### src/rtl/fetch_queue.sv
// Instruction fetch queue: issues word-aligned imem reads, tracks in-flight
// requests, discards responses belonging to a flushed fetch stream, and
// buffers returned instructions in a small circular queue for the decoder.
module fetch_queue #(
   parameter int          DEPTH           = 4,
   parameter int          MAX_OUTSTANDING = 2,
   parameter logic [31:0] RESET_PC        = 32'haaaaa000
) (
   input  logic                       clk,
   input  logic                       rst,
   output logic [31:0]                imem_addr,
   output logic [3:0]                 imem_rmask,
   input  logic [31:0]                imem_rdata,
   input  logic                       imem_resp,
   input  logic                       redirect,
   input  logic [31:0]                redirect_pc,
   output logic                       deq_valid,
   input  logic                       deq_ready,
   output logic [31:0]                deq_inst,
   output logic [31:0]                deq_pc,
   output logic [$clog2(DEPTH+1)-1:0] occupancy
);

   localparam int OW = $clog2(DEPTH + 1);
   localparam int PW = (DEPTH > 1) ? $clog2(DEPTH) : 1;
   // Outstanding/stale counters hold 0..4.
   localparam int CW = 3;
   // Occupancy + outstanding fits comfortably in 6 bits for DEPTH <= 16.
   localparam int BW = 6;
   localparam logic [CW-1:0] MAX_OUT_C = CW'(MAX_OUTSTANDING);
   localparam logic [BW-1:0] DEPTH_C   = BW'(DEPTH);

   logic [31:0]   r_fetch_pc;
   logic [31:0]   r_resp_pc;
   logic [CW-1:0] r_outstanding;
   logic [CW-1:0] r_stale;
   logic [PW-1:0] r_head;
   logic [PW-1:0] r_tail;
   logic [OW-1:0] r_occ;
   logic [31:0]   r_inst [DEPTH];
   logic [31:0]   r_pc   [DEPTH];

   logic          w_issue;
   logic          w_resp_ok;
   logic          w_enq;
   logic          w_deq;
   logic [BW-1:0] w_committed;
   logic [31:0]   w_redirect_pc;

   // Slots already spoken for: queued entries plus live (non-stale) requests.
   // Stale requests never land in the queue, so they do not reserve space.
   assign w_committed   = BW'(r_occ) + BW'(r_outstanding) - BW'(r_stale);
   assign w_redirect_pc = redirect_pc & 32'hffff_fffc;

   assign w_issue   = !rst && !redirect && (r_outstanding < MAX_OUT_C)
                      && (w_committed < DEPTH_C);
   // A response with nothing in flight is a protocol error and is ignored.
   assign w_resp_ok = imem_resp && (r_outstanding != '0);
   assign w_enq     = !rst && !redirect && w_resp_ok && (r_stale == '0);
   assign w_deq     = !rst && !redirect && deq_valid && deq_ready;

   assign imem_addr  = r_fetch_pc;
   assign imem_rmask = w_issue ? 4'b1111 : 4'b0000;
   assign deq_valid  = (r_occ != '0);
   assign deq_inst   = r_inst[r_head];
   assign deq_pc     = r_pc[r_head];
   assign occupancy  = r_occ;

   // Fetch and response address tracking; a redirect restarts both streams.
   always_ff @(posedge clk) begin
      if (rst) begin
         r_fetch_pc <= RESET_PC;
         r_resp_pc  <= RESET_PC;
      end else if (redirect) begin
         r_fetch_pc <= w_redirect_pc;
         r_resp_pc  <= w_redirect_pc;
      end else begin
         if (w_issue) r_fetch_pc <= r_fetch_pc + 32'd4;
         if (w_enq)   r_resp_pc  <= r_resp_pc + 32'd4;
      end
   end

   // In-flight request bookkeeping; on redirect everything still in flight
   // becomes stale, minus a response that arrives in the redirect cycle.
   always_ff @(posedge clk) begin
      if (rst) begin
         r_outstanding <= '0;
         r_stale       <= '0;
      end else if (redirect) begin
         r_outstanding <= r_outstanding - CW'(w_resp_ok);
         r_stale       <= r_outstanding - CW'(w_resp_ok);
      end else begin
         r_outstanding <= r_outstanding + CW'(w_issue) - CW'(w_resp_ok);
         if (w_resp_ok && (r_stale != '0)) r_stale <= r_stale - CW'(1);
      end
   end

   // Queue pointers and occupancy; full/empty come from occupancy alone.
   always_ff @(posedge clk) begin
      if (rst || redirect) begin
         r_head <= '0;
         r_tail <= '0;
         r_occ  <= '0;
      end else begin
         if (w_enq) r_tail <= r_tail + PW'(1);
         if (w_deq) r_head <= r_head + PW'(1);
         case ({w_enq, w_deq})
            2'b10:   r_occ <= r_occ + OW'(1);
            2'b01:   r_occ <= r_occ - OW'(1);
            default: r_occ <= r_occ;
         endcase
      end
   end

   // Queue storage; contents are only meaningful below occupancy, so no reset.
   always_ff @(posedge clk) begin
      if (w_enq) begin
         r_inst[r_tail] <= imem_rdata;
         r_pc[r_tail]   <= r_resp_pc;
      end
   end

endmodule

### config.mk
export PLATFORM = asap7
export DESIGN_NAME = fetch_queue
export DESIGN_NICKNAME = d
export VERILOG_FILES = /design/src/rtl/fetch_queue.sv
export SDC_FILE = /design/constraint.sdc
export NUM_CORES = 1
export LEC_CHECK = 0
export BUFFER_PORTS_ARGS = -buffer_cell BUFx2_ASAP7_75t_R
export CAP_MARGIN = 20
export CORE_MARGIN = 2
export CORE_UTILIZATION = 66
export CORNER = WC
export CTS_BUF_LIST = BUFx4_ASAP7_75t_R
export CTS_CLUSTER_DIAMETER = 50
export DETAILED_ROUTE_END_ITERATION = 10
export GPL_ROUTABILITY_DRIVEN = 0
export PLACE_DENSITY = 0.91
export SYNTH_ARGS = -nofsm -noshare
export SYNTH_HDL_FRONTEND = slang
export SYNTH_SLANG_ARGS = --single-unit
### constraint.sdc
# times in ps, capacitances in fF
create_clock -name clk -period 1196 [get_ports clk]
set_input_delay 0 -clock clk [delete_from_list [all_inputs] [get_ports clk]]
set_output_delay 0 -clock clk [all_outputs]
set_load 5 [all_outputs]
==> results of run 1 <==
critical path: cells and delay by family, from the launching register on:
| kind | cells | cell delay [ps] |
|---|---|---|
| AOI/OAI and AO/OA | 3 | 165 |
| adders and majority gates | 1 | 91 |
| buffers and inverters | 4 | 289 |
| DFF | 1 | 108 |
| and+or+nand+nor | 1 | 69 |
cell families after synthesis:
family / after synthesis
AO/OA/AOI/OAI: 602
other: 1
buffers and inverters: 348
adder cells (fa/ha/maj): 2
flip-flops: 323
XOR/XNOR: 18
AND/OR/NAND/NOR: 574
cell type report:
type                    count  area [um2]
repair buffers            562        41.3
well taps                 136        3.97
flip-flops and latches    323        94.2
multi-input cells        1196         115
clock buffers              78        7.96
inverters                 200        8.78
tie cells                   4       0.175
clock inverters            16       0.962
fillers                  1220        68.5
through the flow:
step	hold slack [ps]	util (%)	instance area (um2)	cells
floorplan	12.7	-	229	1871
global placement	44.5	69.2	236	2042
detailed placement	44.7	69.2	236	2042
CTS	2.26	79.9	273	2515
global route	3.36	79.9	273	2515
finish	11.8	79.9	273	2515
power groups by stage:
stage | clock, mW | sequential [mW] | combinational, mW
3_5_place_dp | 0 | 0.329 | 0.205
5_1_grt | 0.194 | 0.322 | 0.233
6_report | 0.186 | 0.321 | 0.224
4_1_cts | 0.183 | 0.320 | 0.222
2_1_floorplan | 0 | 0.325 | 0.161
3_3_place_gp | 0 | 0.329 | 0.203
layout by cell type (no fill, tap or decap), types with 26 or more instances in the layout:
| cell type | instances |
|---|---|
| AOI21x1 | 46 |
| BUFx2 | 553 |
| OA211x2 | 73 |
| OR3x1 | 44 |
| DFFHQNx1 | 321 |
| AO32x1 | 26 |
| AND2x2 | 129 |
| NAND2x1 | 163 |
| NOR2x1 | 165 |
| AO21x1 | 295 |
| BUFx4 | 78 |
| OA21x2 | 126 |
| INVx1 | 198 |
worst min path at each step:
stage | startpoint | cells past startpoint | to
global placement | imem_rdata[14] | 2 | r_inst[2][14]
floorplan | imem_rdata[0] | 1 | r_inst[2][0]
CTS | redirect_pc[2] | 7 | imem_addr[2]
detailed placement | imem_rdata[20] | 2 | r_inst[1][20]
global route | imem_resp | 6 | r_stale[0]
finish | imem_resp | 6 | r_stale[0]
flip-flops by register name (all words and copies together) (netlist names), named ones only:
name           count
r_pc             120
imem_addr         30
r_tail             2
r_resp_pc         30
r_outstanding      3
r_head             2
r_inst           128
occupancy          3
r_stale            3
metal layers:
layer	part of all wire (%)	wire [um]	GRT usage, %	vias to the layer above
M1	-	-	-	7139
M5	4.1	244	3.53	4
M2	31	1810	28.0	9880
M3	50	2950	29.0	1834
M4	15	878	4.23	287
M7	0	0	0	-
M6	0	0	0	2
==> key figures, run 1 <==
Outcome
  • Status: complete, no violations

Timing
  • Pins Over Slew Limit: 0
  • Clock Skew: 16.5 ps
  • Slew @ Worst Pin: ~290 ps
  • Final min period: ~900 ps
  • Final hold viol count: 0
  • Period utilization: 73.3%
  • Final setup violation count: 0
  • Setup_tns: 0 ps
  • Fmax: 1140 MHz
  • RSZ-0062 raised after global routing: false
  • Setup ws final: between 300 and 400 ps
  • Slew margin rel.: 10.3%

Power
  • Final Power: 731 uW
  • Clock share of power: about a quarter
  • Internal: 500 uW
  • Combinational power share: 30.7%
  • Power density cells: 2680 nW/um2
  • Switching Fraction: between 30% and 40%
  • Sw Pwr: between 200 and 250 uW
  • Static Leak: 3640 nW
  • Sequential Power Share: 43.9%
  • Worst VDD drop: roughly 1.2 mV

Logic synthesis
  • Share of the synthesized area in the top cell type: 41.1%
  • Post-synthesis adder-cell area fraction: 0.178%
  • Post-synthesis cell count: 1,868
  • Most frequent cells after synthesis: DFFHQNx1, AO21x1, INVx1
  • Xor and xnor fraction of the mapped netlist area: 1.27%
  • Synthesized flop and latch total: between 300 and 400
  • Simple-Gate Fraction of Synth Area: 22.3%
  • Compound-Gate Fraction of Synth Area: 26.5%
  • Largest family of logic cells by synthesized area: compound AO/OA/AOI/OAI gates
  • Largest cells by area after synthesis: DFFHQNx1, AO21x1, NOR2x1
  • Ys flop type: DFFHQNx1
  • Top-count cell post-synth: DFFHQNx1
  • Count of cell types in the netlist: 37
  • Yosys top cell by area: DFFHQNx1
  • Sequential share of the synthesized area: 41.1%
  • Cell area after synthesis: 229 um2
  • Post-Synthesis Mean Instance Area: around 0.12 um2
  • FFs w/ async S/R, synth: 0%
  • Synth warn: 1

Clock tree
  • Max Buffers Root-to-Sink: 3
  • Worst-skew pair later-pin latency: 152 ps
  • Hold-fix buffers, CTS: between 300 and 400
  • Postcts setup bufs: 0
  • H-tree depth: 2
  • Root Buffer: BUFx4
  • Cts repair resizes: 0
  • Clk pin slew, worst setup/hold paths: 30 ps
  • Clock Sinks: 323
  • CTS tree: done
  • CTS Buf Count: 55

Worst setup path
  • Crit path launch type: register
  • Reg2reg setup slack: 368 ps
  • Crit-path max cell delay: between 100 and 150 ps
  • Critical Path RT: 1196 ps
  • Crit path DAT: 876 ps
  • R2r endpoint: imem_addr[11]
  • CP Class: register to output port
  • Worst setup startpoint: r_stale[1]
  • Critical Path Sink: imem_rmask[1]
  • R2R depth: 12
  • CP max stage cell: BUFx2
  • Worst reg2reg startpoint: r_stale[1]
  • Crit end category: output port
  • Worst-path maximum fanout: 28
  • CP Cell Sequence: INVx1 > FAx1 > AO21x1 > AOI21x1 > OAI21x1 > AND2x2 > INVx1 > BUFx2 > BUFx2

Finish
  • Synthesis-to-finish area growth: 19.0%
  • Antenna diodes: 0
  • # nets final: 2,413
  • Fraction of layout cells with a size suffix above 1: a little over two fifths

Floorplan
  • Die H: around 23 um
  • Starting density of the core: 67.2%
  • Die area: 512 um2
  • Die width: 22.6 um
  • # rows: slightly below 70
  • IO Count: about 170
  • Core box area: 341 um2

Detailed routing
  • Drt total wl: 5.89 mm
  • Vias: between 15,000 and 20,000
  • Avg Vias per Cell: 7.61
  • Detailed Route Iter0 Violations: around 510
  • Post-DRT Antenna Nets: 0
  • Iteration count of the initial detailed-routing pass: 4
  • Routed WL per cell: approximately 2.3 um
  • Drt drc: 0

Placed design
  • Pre-CTS WS: 445 ps
  • I/O Buffers: 166
  • HPWL Detailed: 3.22 mm

Global routing
  • Global Route Usage Sum: a little over an eighth
  • Grt ovf: 0
  • First-pass GRT wire length: 9.06 mm
  • Vias in the first global route: 17,600
  • Largest net degree at the start of global routing: 93

Min path
  • Hold/Removal Path Class: input port to register

Flow run
  • Max-cap viol count: 0
Note: power is estimated with default switching activity, not from simulation.
==> run 2: changes to the inputs <==
--- a/config.mk
+++ b/config.mk
@@ -5,16 +5,17 @@
 export SDC_FILE = /design/constraint.sdc
 export NUM_CORES = 1
 export LEC_CHECK = 0
+export ABC_AREA = 1
 export BUFFER_PORTS_ARGS = -buffer_cell BUFx2_ASAP7_75t_R
 export CAP_MARGIN = 20
 export CORE_MARGIN = 2
-export CORE_UTILIZATION = 66
+export CORE_UTILIZATION = 61
 export CORNER = WC
 export CTS_BUF_LIST = BUFx4_ASAP7_75t_R
 export CTS_CLUSTER_DIAMETER = 50
 export DETAILED_ROUTE_END_ITERATION = 10
 export GPL_ROUTABILITY_DRIVEN = 0
-export PLACE_DENSITY = 0.91
+export PLACE_DENSITY = 0.85
 export SYNTH_ARGS = -nofsm -noshare
 export SYNTH_HDL_FRONTEND = slang
 export SYNTH_SLANG_ARGS = --single-unit
==> constraint.sdc (replaced) <==
# times in ps, capacitances in fF
create_clock -name clk -period 880 [get_ports clk]
set_input_delay 0 -clock clk [delete_from_list [all_inputs] [get_ports clk]]
set_output_delay 0 -clock clk [all_outputs]
set_load 5 [all_outputs]
==> run 2 against run 1 <==
Worst setup slack lost 220 ps. Area after synthesis increased by 3.6%. Power is 50% higher. Critical path depth rose by 4. Non-clock buffer count fell by 7. Sequential power grew 43%. Clock power is 34% higher. Global-route usage down 2.2 points. Critical endpoint is now imem_addr[2].
==> key figures, run 2 <==
Detailed routing
  • Drt total wl: 5.31 mm (was 5.89 mm)
  • Iteration count of the initial detailed-routing pass: 4 (unchanged)
  • M3 WL: 2.64 mm (was 2.95 mm)
  • Vias: 18,000 (was 19,100)
  • Post-DRT Antenna Nets: 0 (unchanged)
  • Routed M2 length: 1.86 mm (was 1.81 mm)
  • Routed WL per cell: 2.11 um (was 2.34 um)
  • Detailed Route Iter0 Violations: 451 (was 512)
  • Avg Vias per Cell: 7.14 (was 7.61)
  • M4 wire length: 666 um (was 878 um)
  • Drt drc: 0 (unchanged)

Clock tree
  • Clk pin slew, worst setup/hold paths: 28 ps (was 30 ps)
  • Max Buffers Root-to-Sink: 3 (unchanged)
  • H-tree depth: 2 (unchanged)
  • CTS Buf Count: 56 (was 55)
  • Root Buffer: BUFx4 (unchanged)
  • Postcts setup bufs: 0 (unchanged)
  • Clock Sinks: 323 (unchanged)
  • CTS tree: done (unchanged)
  • Worst-skew pair later-pin latency: 152 ps (about the same)

Placed design
  • HPWL Detailed: 3.16 mm (was 3.22 mm)
  • Pre-CTS WS: 179 ps (was 445 ps)
  • I/O Buffers: 166 (unchanged)

Global routing
  • Vias in the first global route: 17,000 (was 17,600)
  • Global Route Usage Sum: 11.2% (was 13.4%)
  • Largest net degree at the start of global routing: 67 (was 93)
  • First-pass GRT wire length: 8.45 mm (was 9.06 mm)
  • Grt ovf: 0 (unchanged)

Floorplan
  • # rows: 72 (was 68)
  • Starting density of the core: 62.1% (was 67.2%)
  • Die width: 23.7 um (was 22.6 um)
  • Die area: 563 um2 (was 512 um2)
  • IO Count: 173 (unchanged)
  • Core box area: 382 um2 (was 341 um2)
  • Die H: 23.7 um (was 22.6 um)

Logic synthesis
  • Post-synthesis cell count: 1,850 (was 1,868)
  • Share of the synthesized area in the top cell type: 39.7% (was 41.1%)
  • Top-count cell post-synth: AO21x1 (was DFFHQNx1)
  • Synth warn: 1 (unchanged)
  • Most frequent cells after synthesis: AO21x1, DFFHQNx1, NOR2x1 (was DFFHQNx1, AO21x1, INVx1)
  • Synthesized flop and latch total: 323 (unchanged)
  • Cell area after synthesis: 237 um2 (was 229 um2)
  • Post-Synthesis Mean Instance Area: 0.128 um2 (was 0.123 um2)
  • Ys flop type: DFFHQNx1 (unchanged)
  • Count of cell types in the netlist: 38 (was 37)
  • FFs w/ async S/R, synth: 0% (unchanged)
  • Sequential share of the synthesized area: 39.7% (was 41.1%)
  • Largest cells by area after synthesis: DFFHQNx1, AO21x1, NOR2x1 (unchanged)
  • Yosys top cell by area: DFFHQNx1 (unchanged)

Timing
  • Setup_tns: 0 ps (unchanged)
  • Final min period: between 700 and 800 ps
  • Pins Over Slew Limit: 0 (unchanged)
  • Clock Skew: 11.9 ps (was 16.5 ps)
  • Slew margin rel.: 14.5% (was 10.3%)
  • Setup ws final: 103 ps (was 320 ps)
  • Slew @ Worst Pin: 274 ps (was 287 ps)
  • Period utilization: 88.3%
  • Fmax: around 1300 MHz
  • RSZ-0062 raised after global routing: false (unchanged)
  • Final setup violation count: 0 (unchanged)
  • Final hold slack: 10.9 ps (was 11.8 ps)
  • Final hold viol count: 0 (unchanged)

Worst setup path
  • Crit-path max cell delay: 124 ps (was 109 ps)
  • Worst-path maximum fanout: 22 (was 28)
  • Critical Path Sink: imem_addr[2] (was imem_rmask[1])
  • CP Cell Sequence: FAx1 > AND2x2 > INVx1 > OAI21x1 > NOR2x1 > INVx1 > NAND3x1 > NOR2x2 > NOR2x2 > AOI21x1 > BUFx2 > AOI21x1 > BUFx2 (was INVx1 > FAx1 > AO21x1 > AOI21x1 > OAI21x1 > AND2x2 > INVx1 > BUFx2 > BUFx2)
  • Worst reg2reg startpoint: occupancy[2] (was r_stale[1])
  • R2R depth: 13 (was 12)
  • Reg2reg setup slack: 103 ps (was 368 ps)
  • CP Class: register to register (was register to output port)
  • Crit path launch type: register (unchanged)
  • R2r endpoint: imem_addr[2] (was imem_addr[11])
  • Critical Path RT: 1008 ps (was 1196 ps)
  • CP max stage cell: NOR2x2 (was BUFx2)
  • Crit path DAT: 905 ps (was 876 ps)
  • Worst setup startpoint: occupancy[2] (was r_stale[1])
  • Crit end category: register (was output port)

Finish
  • Commonest non-fill, non-tap cell in the layout: BUFx2 (unchanged)
  • Synthesis-to-finish area growth: 15.9% (was 19.0%)
  • Biggest register: r_inst (unchanged)
  • Fraction of layout cells with a size suffix above 1: 34.8% (was 43.1%)
  • Antenna diodes: 0 (unchanged)
  • Fin util: 71.9% (was 79.9%)
  • Most frequent cells in the layout: BUFx2, AO21x1, DFFHQNx1 (was BUFx2, DFFHQNx1, AO21x1)
  • # nets final: 2,409 (was 2,413)
  • Biggest regs: r_inst: 128 flops, r_pc: 120 flops (unchanged)
  • Number of flip-flops in the largest register: 128 (unchanged)

Power
  • Sequential Power Share: 41.9% (was 43.9%)
  • Clock share of power: 22.7% (was 25.5%)
  • Sw Pwr: 358 uW (was 227 uW)
  • Static Leak: 3350 nW (was 3640 nW)
  • Worst VDD drop: 1.52 mV (was 1.19 mV)
  • Internal: 736 uW (was 500 uW)
  • Final Power: 1.10 mW (was 731 uW)
  • Combinational power share: 35.4% (was 30.7%)
  • Power density cells: 3990 nW/um2 (was 2680 nW/um2)
  • Switching Fraction: 32.6% (was 31.1%)

Outcome
  • Status: complete, no violations (unchanged)

Min path
  • Hold/Removal Path Class: input port to register (unchanged)

Flow run
  • Max-cap viol count: 0 (unchanged)
## run 2: worst min-delay path by stage
stage / startpoint / slack (ps) / end / cells past startpoint
5_1_grt: redirect_pc[2] / 0.7 / r_resp_pc[2] / 7
2_1_floorplan: redirect_pc[18] / 6 / r_resp_pc[18] / 2
6_report: redirect_pc[20] / 11 / r_resp_pc[20] / 8
3_3_place_gp: redirect_pc[18] / 39 / r_resp_pc[18] / 3
4_1_cts: redirect_pc[20] / 2 / r_resp_pc[20] / 8
3_5_place_dp: redirect_pc[18] / 38 / r_resp_pc[18] / 3
## run 2: logic make-up after synthesis
| logic type | count (synthesis) | share of synthesized area (%) |
|---|---|---|
| xor gates and xnor gates | 27 | 1.83 |
| other | 1 | 0.0184 |
| DFF | 323 | 39.7 |
| and+or+nand+nor | 599 | 22.9 |
| buffers and inverters | 238 | 9.21 |
| AOI/OAI and AO/OA | 660 | 26.2 |
| adders and majority gates | 2 | 0.172 |
## run 2: worst max-delay path: cells and delay by family (launching register included)
family	cells	cell delay, ps
AOI/OAI and AO/OA	3	81
adders and majority gates	1	103
buffers and inverters	4	123
DFF	1	122
and+or+nand+nor	5	314
## run 2: final cells by class
| class | instances | area, um2 |
|---|---|---|
| Clock inverter | 13 | 0.773 |
| Fill cell | 1736 | 107 |
| Tie cell | 4 | 0.175 |
| Tap cell | 144 | 4.20 |
| Clock buffer | 79 | 8.06 |
| Timing Repair Buffer | 555 | 41.2 |
| Multi-Input combinational cell | 1288 | 121 |
| Sequential cell | 323 | 94.2 |
| Inverter | 110 | 5.07 |
## run 2: what timing repair did
action                    4_1_cts  5_1_grt
gates resized for setup         0        0
hold buffers                  364        2
hold endpoints to repair      204        3
## run 2: layer usage
metal / global-route usage (%) / up-vias
M5: 2.34 / 2
M4: 3.56 / 183
M1: - / 7069
M3: 23.8 / 1251
M6: 0 / 0
M7: 0.0299 / -
M2: 24.4 / 9464
## run 2: per-stage QoR
| step | std cells | area [um2] |
|---|---|---|
| 3_5_place_dp | 2058 | 239 |
| 3_3_place_gp | 2058 | 239 |
| 6_report | 2516 | 275 |
| 2_1_floorplan | 1853 | 237 |
| 5_1_grt | 2516 | 275 |
| 4_1_cts | 2514 | 275 |
## run 2: power groups by stage
stage | registers (mW) | logic (mW) | clock network (mW)
final | 0.459 | 0.388 | 0.249
after global routing | 0.462 | 0.405 | 0.264
after CTS | 0.459 | 0.386 | 0.249
after detailed placement | 0.471 | 0.357 | 0
after global placement | 0.470 | 0.354 | 0
after floorplan | 0.467 | 0.291 | 0
